## src/rtl/alu_result_accumulator.sv

```systemverilog
// alu_result_accumulator: windowed saturating sum/min/max/count/overflow statistics over ALU results
module alu_result_accumulator #(
  parameter int N_SAMPLES = 4,
  parameter int ACC_W = 8,
  localparam int CNT_W = $clog2(N_SAMPLES + 1)
) (
  input  logic             clk_i,
  input  logic             rst_ni,
  input  logic             in_valid_i,
  input  logic [4:0]       in_data_i,
  input  logic             in_last_i,
  output logic             in_ready_o,
  output logic             out_valid_o,
  input  logic             out_ready_i,
  output logic [ACC_W-1:0] out_sum_o,
  output logic [4:0]       out_min_o,
  output logic [4:0]       out_max_o,
  output logic [CNT_W-1:0] out_count_o,
  output logic             out_ovf_o
);
  localparam logic ACCUM = 1'b0;
  localparam logic DONE = 1'b1;
  logic state_q, state_d;
  logic [ACC_W-1:0] sum_q, sum_d;
  logic [4:0] min_q, min_d, max_q, max_d;
  logic [CNT_W-1:0] count_q, count_d;
  logic ovf_q, ovf_d;
  logic xfer, clear, first, sat, close;
  logic [ACC_W:0] wide;
  logic [ACC_W-1:0] clamped;
  always_comb begin
    xfer = in_valid_i && state_q == ACCUM;
    clear = out_ready_i && state_q == DONE;
    first = count_q == '0;
    wide = {sum_q[ACC_W-1], sum_q} + {{(ACC_W-4){in_data_i[4]}}, in_data_i};
    sat = wide[ACC_W] != wide[ACC_W-1];
    clamped = sat ? (wide[ACC_W] ? {1'b1, {(ACC_W-1){1'b0}}} : {1'b0, {(ACC_W-1){1'b1}}}) : wide[ACC_W-1:0];
    close = in_last_i || count_q == CNT_W'(N_SAMPLES - 1);
    sum_d = clear ? '0 : xfer ? clamped : sum_q;
    ovf_d = clear ? 1'b0 : (xfer && sat) | ovf_q;
    count_d = clear ? '0 : xfer ? count_q + CNT_W'(1) : count_q;
    min_d = clear ? '0 : !xfer ? min_q : (first || $signed(in_data_i) < $signed(min_q)) ? in_data_i : min_q;
    max_d = clear ? '0 : !xfer ? max_q : (first || $signed(in_data_i) > $signed(max_q)) ? in_data_i : max_q;
    state_d = clear ? ACCUM : (xfer && close) ? DONE : state_q;
  end
  always_ff @(posedge clk_i or negedge rst_ni) begin
    if (!rst_ni) begin
      state_q <= ACCUM;
      sum_q <= '0;
      min_q <= '0;
      max_q <= '0;
      count_q <= '0;
      ovf_q <= 1'b0;
    end else begin
      state_q <= state_d;
      sum_q <= sum_d;
      min_q <= min_d;
      max_q <= max_d;
      count_q <= count_d;
      ovf_q <= ovf_d;
    end
  end
  assign in_ready_o = state_q == ACCUM;
  assign out_valid_o = state_q == DONE;
  assign out_sum_o = sum_q;
  assign out_min_o = min_q;
  assign out_max_o = max_q;
  assign out_count_o = count_q;
  assign out_ovf_o = ovf_q;
endmodule

```

## config.mk

```make
export PLATFORM = ihp-sg13g2
export DESIGN_NAME = alu_result_accumulator
export DESIGN_NICKNAME = d
export VERILOG_FILES = /design/src/rtl/alu_result_accumulator.sv
export SDC_FILE = /design/constraint.sdc
export NUM_CORES = 1
export LEC_CHECK = 0
export ABC_AREA = 1
export ABC_CLOCK_PERIOD_IN_PS = 1600
export BUFFER_PORTS_ARGS = -buffer_cell sg13g2_buf_2
export CELL_PAD_IN_SITES_DETAIL_PLACEMENT = 0
export CELL_PAD_IN_SITES_GLOBAL_PLACEMENT = 2
export CORE_ASPECT_RATIO = 1.25
export CORE_UTILIZATION = 33
export CTS_CLUSTER_DIAMETER = 80
export DETAILED_ROUTE_END_ITERATION = 6
export PLACE_DENSITY_LB_ADDON = 0.1
export REMOVE_ABC_BUFFERS = 1
export SLEW_MARGIN = 20
export SYNTH_ARGS = -nofsm -noshare
export SYNTH_HDL_FRONTEND = slang
export SYNTH_SLANG_ARGS = --single-unit
```

## constraint.sdc

```tcl
create_clock -name clk_i -period 1.6 [get_ports clk_i]
set_clock_uncertainty 0.15 [all_clocks]
set_input_delay 0 -clock clk_i [delete_from_list [all_inputs] [get_ports clk_i]]
set_output_delay 0 -clock clk_i [all_outputs]
set_load 0.01 [all_outputs]
```

After elaboration in Yosys (flattened, before gate mapping)
Cells that the tools add are included.

word-level totals
  register bits after elaboration = 23
  logic and storage cells = 43

cells by class
  multiplexer cells = 15
  bitwise logic cells = 2
  $lt $le $gt $ge = 2
  equal/unequal tests = 2
  reduce and logical (&&, ||, !) cells = 14
  add/subtract/negate cells = 2

operators with widths
  cell                   count
  $mux W8                4
  $mux W5                6
  $add A8 B5 Y9          1
  $reduce_bool A2 Y1     4
  $mux W3                2
  $gt A5 B5 Y1           1
  $lt A5 B5 Y1           1
  $logic_and A1 B1 Y1    4
  $reduce_and A2 Y1      2
  $add A3 B1 Y3 const B  1
  $eq A3 B2 Y1 const B   1
  $logic_not A3 Y1       1
  $logic_or A1 B1 Y1     3
  $mux W1                3
  $ne A1 B1 Y1           1
  $not A1 Y1             1
  $or A1 B1 Y1           1

Logic depth before layout (Yosys ltp)
Gate-level depths: netlist of run 1.

  word-level depth = 5
  depth in mapped cells = 13
  depth with buffers taken out = 12

Worst setup path before layout of run 1
No wires, ideal clock.

  path type = register to register
  start point = reg sum_q[0] (netlist: out_sum_o[0])
  end point = reg sum_q[6] (netlist: out_sum_o[6])
  required time = 1.333 ns
  path slack = 0.205 ns
  buffers on the path = 1
  cell stages (with the launch flop) = 14
  arrival = 1.127 ns
  cell sequence = dfrbpq_1 nand2_2 o21ai_1 nand2_2 nand3_1 nand3_1 nand2_2 nand3_1 nand3_1 buf_4 nand2_1 nand2_1 nand2_1 nand2_1

on the way
  word-level cells in the longest chain between the ends = 5

ends and longest elaborated chain
  item                                     line    source
  from (decl)                              24      logic [ACC_W-1:0] sum_q, sum_d;
  from (signal assigned)                   56      sum_q <= sum_d;
  $add A8 B5 Y9 (*)                        35      wide = {sum_q[ACC_W-1], sum_q} + {{(ACC_W-4){in_data_i[4]}}, in_data_i};
  $mux W8 or $ne A1 B1 Y1 (tied branches)  37, 36
  $mux W8 (*)                              37      clamped = sat ? (wide[ACC_W] ? {1'b1, {(ACC_W-1){1'b0}}} : {1'b0, {(ACC_W-1){1'b1}}}) : wide[ACC_W-1:0];
  $mux W8 (*) (2 in a row)                 39      sum_d = clear ? '0 : xfer ? clamped : sum_q;

Every way passes the cells marked *; elsewhere a longest branch is shown, timed or not. The select of a mux whose other input is x is not followed.
A chain may end at the register's enable or synchronous reset.

Worst setup path after layout of run 1
  start point = in in_data_i[2]
  end point = reg sum_q[2] (netlist: out_sum_o[2])

on the way
  word-level cells in the longest chain between the ends = 5

ends and longest elaborated chain
  item                                     line    source
  from (decl)                              10      input logic [4:0] in_data_i,
  $add A8 B5 Y9 (*)                        35
  $mux W8 or $ne A1 B1 Y1 (tied branches)  37, 36
  $mux W8 (*)                              37
  $mux W8 (*) (2 in a row)                 39

Marks and branches as above.

==> results, run 1 <==
- The analysis attributes to cell leakage a power of between 200 and 300 nW.
- The clock reaches the later pin of the worst-skew pair after roughly 0.19 ns.
- The maximum buffer depth of the clock tree is 2.
- The via count of the first global-routing pass is 1,344.
- The total power draw is 0.002553 W.
- The number of detailed-routing iterations run before antenna repair is 4.
- The most frequent cell after synthesis is sg13g2_nand2_1.
- The element type at the critical path start is a primary input.
- Setup violations remaining at the end of the flow were counted as 0.
- CTS built an H-tree with a depth of 2.
- The count of clock tree sinks is 23.
- The endpoint class of the critical path is a register.
- The height of the die is 132.7 um.
- After detailed routing, the number of remaining DRC violations is 0.
- The number of antenna violations at the first check in global routing came to 0.
- The final layout contains routed wiring with a total length of 5240 um.
- The synthesized design contains 23 register bits.
- For this configuration, the core starts out at a cell density of 34.30%.
- In this run the cell area of the synthesized design comes to 2520 um2.
- At the pin with the least slew margin, the transition time is 0.2146 ns.
- In this run, CTS created clock tree buffers numbering 5.
- Summing the sequential cell areas from Yosys gives 44.71% of the chip area.
- The classification of the worst setup path is in -> reg.
- The pin count of the biggest net entering global routing is 9.
- The total area inside the core boundary comes to approximately 7300 um2.
- The number of distinct standard cells referenced by the synthesized netlist is 19.
- In this run the worst setup path begins at in_data_i[2].
- STA puts the critical path data arrival time at 1.46 ns.
- After clock tree synthesis, the clock-pin slew on the worst setup and hold paths is around 0.040 ns.
- The area enclosed by the die boundary is 15,020 um2.
- The maximum fanout count along the critical path is 7.
- The maximum frequency from static timing analysis is about 0.65 GHz.
- Compared with the post-synthesis result, the final layout area differs by 23.18%.
- The run finished with clean final reports.
- The worst register-to-register path has a setup slack of 0.07 ns.
- The design received a total of 0 well taps at floorplan.
- For the finished layout, the period the worst path requires is 1.536 ns.
- The share of synthesized area in the top cell type comes to 44.71%.
- Synthesis produced a netlist whose cell count is 189.
- The via-per-instance ratio is 5.411.
- The max-fanout violation count is 0.
- The number of nets with antenna violations after routing is 0.
- In this run the most used layer during global routing was Metal2.
- The final hold violation count is 0.
- The total inserted antenna cells is 0.
- The standard-cell row count is 25.
- The global-route wire length before repair is around 8000 um.
- The top cell type by total area after synthesis is sg13g2_dfrbpq_1.
- Measured along the x axis, the die boundary spans 113.2 um.
- Max-cap violations in this run came to 0.
- Summing all placed instances gives a cell area of around 2800 um2.
- The remaining global-route overflow is 0.
- For this design the top-level I/O count stands at 34.
- Detailed placement ended at an HPWL of between 4000 and 5000 um.
- Ranked by instance count, the synthesized netlist is headed by sg13g2_nand2_1, sg13g2_o21ai_1, sg13g2_dfrbpq_1.
- The main flop type after synthesis is sg13g2_dfrbpq_1.
- The fraction of Metal2 tracks used by global routing is a little under an eighth.
- The number of DRC markers in iteration 0 is 60.
- TritonCTS built the clock tree.
- The final layout net count is 259.
- Dividing the final minimum period by the clock period gives 96.01%.
- The count of final max-slew check failures is 0.
- After synthesis, the mean cell area works out to around 13 um2.
- The power per unit of standard cell area is 822.5 nW/um2.
- For this run, global-route usage on Metal4 was measured as 0%.
- The total vias in the final route is 1,342.
- The overall track demand over capacity in global routing is 4.870%.
- Port buffering added 33 buffers.
- The tightest min-delay check is of the in -> reg type.
- The worst register-to-register path begins at out_sum_o[1].
- For this run, the number of Yosys warnings is 1.
- The finished cells cover 3104 um2.
- The global placement routability congestion is about 0.49.
- The post-detailed-route wirelength per cell is roughly 21 um.
- In this run the tightest slew margin relative to its limit is 91.44%.
- The cell sitting at the root of the clock tree is a sg13g2_buf_4.
- In the post-synthesis netlist, the biggest area contributors are sg13g2_dfrbpq_1, sg13g2_nand2_1, sg13g2_o21ai_1.
- The endpoint required time on the critical path is approximately 1.5 ns.
- The worst hold path begins at in_data_i[0].
- The global-route Metal3 utilization is 7.894%.
- In the final layout, the share of cells above drive strength 1 is 18.55%.
- VDD sags by at most 0.006351 V.
[final timing paths]
| check | cells after the start | endpoint |
|---|---|---|
| min in group asynchronous | 2 | out_sum_o[3] |
| setup / recovery | 14 | out_sum_o[2] |
| hold / removal | 6 | out_sum_o[0] |
| setup reg to reg | 13 | out_sum_o[2] |
| hold reg to reg | 2 | out_ovf_o |
| max in group asynchronous | 3 | out_min_o[0] |
[cells by family after synthesis]
kind of cell           Yosys count  synth area share, %
AND/OR/NAND/NOR                 95                28.80
XOR/XNOR                         9                5.184
buffers and inverters           24                6.840
flip-flops                      23                44.71
AO/OA/AOI/OAI                   38                14.46
[metrics by stage]
stage                     worst slack, ns  hold slack [ns]  util [%]  cells  setup TNS (ns)
final                             0.06385         0.007805     42.25    248               0
after global placement            0.08830          0.04440     38.57    228               0
after floorplan                    0.1886         -0.05299         -    183               0
after detailed placement          0.04246          0.04608     38.57    228               0
after global routing             -0.03307          0.03970     42.25    248         -0.1995
after CTS                         0.02216         0.009167     41.63    243               0
[sequential cells by signal, indices dropped and copies added, names as in the netlist]
register	cells
out_count_o	3
out_max_o	5
out_valid_o	1
out_min_o	5
out_ovf_o	1
out_sum_o	8
[metal layers]
layer / up-vias / wire (um) / share of wire, %
Metal4: 0 / 68 / 1.3
Metal1: 739 / - / -
Metal2: 594 / 2937 / 56
Metal5: - / 0 / 0
Metal3: 9 / 2234 / 43
[critical path, stage by stage]
cell                  delay, ns
sg13g2_dlygate4sd3_1       0.34
sg13g2_buf_2               0.11
sg13g2_xor2_1              0.15
sg13g2_nand2_2             0.08
sg13g2_nand3_1             0.06
sg13g2_nand3_1             0.13
sg13g2_nand2_2             0.07
sg13g2_nand3_1             0.12
sg13g2_nand3_1             0.10
sg13g2_buf_4               0.12
sg13g2_nand2_1             0.05
sg13g2_nand2_1             0.04
sg13g2_nand2_1             0.05
sg13g2_nand2_1             0.04
[timing repair]
action / in CTS / in global routing
hold endpoints to repair: 16 / 0
resized for setup: 0 / 1
setup endpoints to repair: 0 / 8
setup buffers: 0 / 6
hold buffers: 9 / 0
[cell type report]
cell class	instances	area, um2
Inverter	18	97.98
Sequential cell	23	1129
Fill cell	482	4244
Clock inverter	1	5.443
Clock buffer	5	72.58
Timing Repair Buffer	59	578.8
Multi-Input combinational cell	142	1221
[cells in the final DEF, fill, tap and decap left out, types with 3 or more instances in the layout]
cell / instances
sg13g2_a21oi_1: 6
sg13g2_a22oi_1: 6
sg13g2_buf_1: 15
sg13g2_buf_2: 34
sg13g2_buf_4: 6
sg13g2_dfrbpq_1: 22
sg13g2_dlygate4sd3_1: 9
sg13g2_inv_1: 19
sg13g2_nand2_1: 72
sg13g2_nand2_2: 4
sg13g2_nand3_1: 4
sg13g2_nor2_1: 8
sg13g2_nor2b_1: 4
sg13g2_o21ai_1: 24
sg13g2_xnor2_1: 3
sg13g2_xor2_1: 6
[report_power, final]
group          internal (W)  total, W  switching (W)
sequential          0.00114   0.00129       0.000146
clock              0.000117  0.000245       0.000128
combinational      0.000461   0.00102       0.000562
Power figures use the tool's default switching activity.
==> run 2, diff against run 1 <==
Settings changed: CELL_PAD_IN_SITES_GLOBAL_PLACEMENT 2 to 1, CORE_UTILIZATION 33 to 41.
==> results, run 2 (synthesis gave the netlist of run 1 again) <==
- The flow ran to the end, but the final reports show violations.
- The final reports fail on hold timing.
- The worst supply voltage drop on vdd is 0.006840 V (+7.7%).
- The initial core utilization is 43.54% (+9.2 points).
- The area of all placed cells without fillers is 3124 um2 (+0.64%).
- The final hold violation count is 1 (+1).
- The pin count of the biggest net entering global routing came to 9 (unchanged).
- The critical path in this run is classified as in -> reg.
- The final layout net count is 261 (+0.77%).
- The maximum fanout count along the critical path is 5 (-2).
- The number of well taps came to 0 (unchanged).
- The root buffer cell chosen for the clock tree is sg13g2_buf_4.
- The count of final max-slew check failures came to 0 (unchanged).
- The global-route wire length before repair is 8085 um (+1.3%).
- The number of non-filler instances in the completed layout is 250 (+0.81%).
- The height of the die came to 122.7 um (-7.6%).
- The leakage power of the design was 178.7 nW (-35%).
- The via count of the first global-routing pass is 1,328 (-1.2%).
- The number of cells upsized or downsized after cts came to 0 (unchanged).
- The final hold slack is -0.003772 ns (-0.01158 ns).
- Compared with the post-synthesis result, the final layout area differs by 23.97%.
- The clock insertion delay at the later pin of the skew report is 0.20 ns (about the same).
- The slew at the pin closest to its max-slew limit came to 0.2302 ns (+0.01559 ns).
- The number of nets with antenna violations after routing is 0 (unchanged).
- The arrival time of data at the critical path endpoint is 1.46 ns (about the same).
- The max-fanout violation count is 0 (unchanged).
- The final count of negative-setup-slack endpoints is 0 (unchanged).
- The via-per-instance ratio is 5.416 (about the same).
- The element type at the critical path start is a primary input.
- The maximum frequency from static timing analysis came to 0.6553 GHz (+0.66%).
- The cell total after placement is 227 (-0.44%).
- The remaining global-route overflow is 0 (unchanged).
- The classification of the worst-slack hold path is in -> reg.
- The fraction of final layout cells with drive strength greater than 1 is 18.40% (-0.15 points).
- The post-detailed-placement half-perimeter wirelength is 3829 um (-5.1%).
- The layout filler cell count is 362 (-25%).
- The number of antenna violations at the first check in global routing is 0 (unchanged).
- The number of detailed-routing iterations run before antenna repair was 4 (unchanged).
- The post-detailed-route wirelength per cell came to 20.82 um (-1.4%).
- The clock-pin slew of the registers on the worst-case setup and hold paths is 0.05 ns (about the same).
- TritonCTS built the clock tree.
- Leaving out fill and tap cells, the most frequent cell in the layout is sg13g2_nand2_1.
- The total cell area at the placement stage is 2827 um2 (-0.26%).
- The total clock buffers created by CTS is 5 (unchanged).
- The global placement routability congestion was 0.4756 (-2.7%).
- The final wirelength is 5206 um (-0.65%).
- Leaving out fill and tap cells, the most frequent cells in the layout are sg13g2_nand2_1, sg13g2_buf_2, sg13g2_o21ai_1.
- The count of clock tree sinks was 23 (unchanged).
- The total vias in the final route was 1,354 (+0.89%).
- The area enclosed by the die boundary was 12,890 um2 (-14%).
- The power per unit of standard cell area is 821.9 nW/um2 (about the same).
- The endpoint required time on the critical path is 1.53 ns (about the same).
- The number of port buffers was 33 (unchanged).
- The overall track demand over capacity in global routing is 5.684% (+0.81 points).
- The total inserted antenna cells was 0 (unchanged).
- The H-tree depth is 2 (unchanged).
- The number of flip-flops in the largest register is 8 (unchanged).
- The share of the clock period used by the worst path after layout is 95.38% (-0.63 points).
- The minimum period implied by the final worst setup slack is 1.526 ns (-0.01010 ns).
- The placeable core area was 5788 um2 (-21%).
- The worst setup path is captured at a register.
- The tightest slew margin relative to the limit is 90.82% (-0.62 points).
- The number of maximum-capacitance constraint violations was 0 (unchanged).
- The die width is 105.1 um (-7.1%).
- The maximum buffer depth of the clock tree is 2 (unchanged).
- The number of top-level pins was 34 (unchanged).
- The standard-cell row count came to 22 (-12%).
- The number of DRC markers in iteration 0 is 102 (+70%).
- The remaining routing DRC violations is 0 (unchanged).
-- run 2: stage by stage --
stage          util (%)  worst slack, ns  hold WS, ns  setup TNS (ns)  total power (W)
5_1_grt           53.98         -0.03849      0.01676         -0.1303         0.002756
3_5_place_dp      48.84          0.06123      0.05121               0         0.002277
2_1_floorplan         -           0.1886     -0.05299               0         0.001883
4_1_cts           52.73          0.02670     0.002360               0         0.002545
6_report          53.98          0.07395    -0.003772               0         0.002568
3_3_place_gp      48.84           0.1201      0.04375               0         0.002267
-- run 2: power breakdown --
part	internal, W	total [W]	switching (W)
Combinational	0.000460	0.00103	0.000568
Clock	0.000117	0.000244	0.000126
Sequential	0.00114	0.00130	0.000159
-- run 2: what timing repair did --
item / 4_1_cts / 5_1_grt
endpoints found under the hold margin: 15 / 0
setup buffers: 0 / 9
hold buffers: 9 / 0
endpoints found under the setup margin: 0 / 8
-- run 2: layer usage --
layer,vias to the layer above,track usage (%),routed length [um]
Metal1,747,-,-
Metal5,-,0,0
Metal3,33,8.105,1993
Metal4,0,0,155
Metal2,574,15.38,3057
-- run 2: layout make-up --
type                       instances  area (um2)  area share (%)
clock inverter                     1       5.443          0.1742
clock buffer                       5       72.58           2.323
multi-input combinational        142        1221           39.08
sequential                        23        1127           36.06
inverter                          18       97.98           3.136
timing repair buffer              61       600.6           19.22
-- run 2: path summary, 6_finish.rpt --
kind                            cells past startpoint         start  slack [ns]             end
worst min-delay path                                6  in_data_i[0]      -0.004    out_sum_o[0]
worst max-delay path                               13  in_data_i[2]        0.07    out_sum_o[6]
max in group asynchronous                           3        rst_ni        0.78  out_count_o[0]
worst max register to register                     11  out_sum_o[2]        0.07    out_sum_o[6]
worst min register to register                      2     out_ovf_o        0.16       out_ovf_o
min in group asynchronous                           2        rst_ni        0.22    out_max_o[1]
-- run 2: worst max-delay path: stages --
cell	delay, ns
sg13g2_dlygate4sd3_1	0.34
sg13g2_buf_2	0.10
sg13g2_xor2_1	0.16
sg13g2_nand2_2	0.08
sg13g2_nand3_1	0.07
sg13g2_nand3_1	0.13
sg13g2_buf_1	0.10
sg13g2_o21ai_1	0.13
sg13g2_xor2_1	0.15
sg13g2_nand2_1	0.08
sg13g2_nand2_1	0.04
sg13g2_nand2_1	0.05
sg13g2_nand2_1	0.03
==> run 3, diff against run 2 <==
Settings changed: ABC_CLOCK_PERIOD_IN_PS 1600 to 1500.
Clock period 1.6 ns to 1.5 ns, I/O delays scaled along.
==> results, run 3 (synthesis gave the netlist of run 1 again) <==
- The remaining global-route overflow came to 0 (unchanged).
- The height of the die is 122.7 um (unchanged).
- The setup slack at placement came to -0.005516 ns (-0.06674 ns).
- The endpoint required time on the critical path is 1.43 ns (-0.10 ns).
- The count of clock tree sinks came to 23 (unchanged).
- The number of antenna violations at the first check in global routing is 0 (unchanged).
- The classification of the worst-slack hold path is in -> reg.
- The Metal4 routed wirelength is 58 um (-63%).
- The total vias in the final route was 1,343 (-0.81%).
- The most frequent cell on the critical path is sg13g2_nand2_2.
- The arrival time of data at the critical path endpoint is 1.39 ns (-0.07 ns).
- From synthesis to final layout, the design area changed by 26.93%.
- Leaving out fill and tap cells, the most frequent cell in the layout is sg13g2_nand2_1.
- The Metal3 wirelength from detailed routing is 2060 um (+3.4%).
- The H-tree depth came to 2 (unchanged).
- The endpoint class of the critical path is a register.
- Among all stages on the critical path, the largest delay is contributed by sg13g2_dfrbpq_2.
- The total clock buffers created by CTS was 5 (unchanged).
- The number of detailed-routing iterations run before antenna repair is 4 (unchanged).
- The number of DRC markers in iteration 0 came to 80 (-22%).
- The final wirelength is 5238 um (+0.61%).
- The sum of routed wire segments on Metal2 is 3119 um (+2.0%).
- Traced cell by cell, the critical path runs through nor2_2 > o21ai_1 > nand2_2 > nand3_1 > nand3_1 > o21ai_1 > xor2_1 > nand2_2 > nand2_2 > nand2_2 > nand2_2.
- The leakage power of the design came to 176.5 nW (-1.2%).
- The clock-pin slew of the registers on the worst-case setup and hold paths is 0.05 ns (about the same).
- The final hold violation count is 0 (-1).
- The total cell area at the placement stage is 2858 um2 (+1.1%).
- The final layout net count was 260 (-0.38%).
- The final count of negative-setup-slack endpoints is 0 (unchanged).
- The post-detailed-route wirelength per cell came to 21.04 um (+1.0%).
- The number of top-level pins came to 34 (unchanged).
- The post-detailed-placement half-perimeter wirelength is 3969 um (+3.6%).
- The via-per-instance ratio is 5.394 (-0.41%).
- The power per unit of standard cell area is 889.3 nW/um2 (+8.2%).
- The maximum fanout count along the critical path is 4 (-1).
- The initial core utilization is 43.54% (unchanged).
- The number of maximum-capacitance constraint violations was 0 (unchanged).
- The die width is 105.1 um (unchanged).
- The global placement routability congestion is 0.4730 (-0.55%).
- The worst supply voltage drop on vdd is 0.008003 V (+17%).
- The pin count of the biggest net entering global routing came to 9 (unchanged).
- The tightest slew margin relative to the limit is 90.14% (-0.68 points).
- The number of flip-flops in the largest register is 8 (unchanged).
- The placeable core area is 5788 um2 (unchanged).
- The global-route wire length before repair is 8438 um (+4.4%).
- The clock tree root driver cell is sg13g2_buf_4.
- STA classifies the critical path startpoint as a register.
- The total inserted antenna cells came to 0 (unchanged).
- The minimum period implied by the final worst setup slack is 1.465 ns.
- Dividing the final minimum period by the clock period gives a little over nine tenths.
- The max-fanout violation count is 0 (unchanged).
- The area of all placed cells without fillers is 3199 um2 (+2.4%).
- The count of final max-slew check failures is 0 (unchanged).
- The worst stage delay on the critical path is 0.21 ns (-0.13 ns).
- Timing would allow up to just under 0.7 GHz.
- TritonCTS built the clock tree.
- The remaining routing DRC violations is 0 (unchanged).
- The slew at the pin closest to its max-slew limit is 0.2473 ns (+0.01716 ns).
- In the layout the commonest cells are sg13g2_nand2_1, sg13g2_buf_2, sg13g2_o21ai_1.
- The standard-cell row count was 22 (unchanged).
- The maximum buffer depth of the clock tree came to 2 (unchanged).
- The area enclosed by the die boundary is 12,890 um2 (unchanged).
- The setup slack of the critical path after layout is 0.03477 ns (-0.03918 ns).
- The number of well taps is 0 (unchanged).
- The clock insertion delay at the later pin of the skew report is 0.19 ns (about the same).
- The number of port buffers is 33 (unchanged).
- The fraction of final layout cells with drive strength greater than 1 is 25.30% (+6.9 points).
- The layout filler cell count is 347 (-4.1%).
- Setup repair after global routing could not meet its margin everywhere.
- The run finished with clean final reports.
- The final core utilization came to 55.27% (+1.3 points).
- The via count of the first global-routing pass is 1,379 (+3.8%).
- The number of nets with antenna violations after routing was 0 (unchanged).
- The overall track demand over capacity in global routing came to 5.941% (+0.26 points).
- The classification of the worst setup path is reg -> reg.
-- run 3: power breakdown --
group	internal, W	switching (W)	total (W)
sequential	0.00122	0.000167	0.00139
combinational	0.000551	0.000643	0.00119
clock	0.000125	0.000140	0.000265
-- run 3: worst max-delay path, delay by kind of cell, from the launching register on --
family	cells	cell delay (ns)
and+or+nand+nor	8	0.50
AOI/OAI and AO/OA	2	0.32
DFF	1	0.21
xor gates and xnor gates	1	0.18
-- run 3: metal layers --
| layer | vias up | share of wire, % | global-route usage (%) |
|---|---|---|---|
| Metal1 | 743 | - | - |
| Metal2 | 592 | 60 | 15.78 |
| Metal3 | 8 | 39 | 8.704 |
| Metal4 | 0 | 1.1 | 0 |
| Metal5 | - | 0 | 0 |
-- run 3: area by class of cell --
type,instances,area (um2),share of cell area [%]
inverter,18,97.98,3.063
clock buffer,5,72.58,2.269
multi-input combinational,142,1268,39.65
timing repair buffer,60,624.2,19.51
clock inverter,1,5.443,0.1702
sequential,23,1130,35.34
-- run 3: stage by stage --
step | std cells | power, W | setup TNS [ns] | hold WS (ns)
2_1_floorplan | 183 | 0.002008 | 0 | -0.05299
3_3_place_gp | 229 | 0.002443 | 0 | 0.04124
3_5_place_dp | 229 | 0.002467 | -0.008281 | 0.04929
4_1_cts | 246 | 0.002776 | 0 | 0.02332
5_1_grt | 249 | 0.003056 | -0.4270 | 0.04662
6_report | 249 | 0.002845 | 0 | 0.02845
-- run 3: path summary, 6_finish.rpt --
| kind | startpoint | end | slack, ns | cells past startpoint |
|---|---|---|---|---|
| min reg2reg | out_min_o[0] | out_min_o[0] | 0.15 | 2 |
| max in group asynchronous | rst_ni | out_count_o[2] | 0.61 | 3 |
| min | in_data_i[4] | out_max_o[4] | 0.03 | 4 |
| max | out_sum_o[1] | out_sum_o[6] | 0.03 | 11 |
| max reg2reg | out_sum_o[1] | out_sum_o[6] | 0.03 | 11 |
| min in group asynchronous | rst_ni | out_sum_o[1] | 0.27 | 2 |
-- run 3: timing repair --
action	4_1_cts	5_1_grt
setup buffers	3	4
cloned	0	0
endpoints found under the setup margin	8	12
resized for setup	0	18
hold buffers	9	0
pin swaps	1	5
endpoints found under the hold margin	18	0
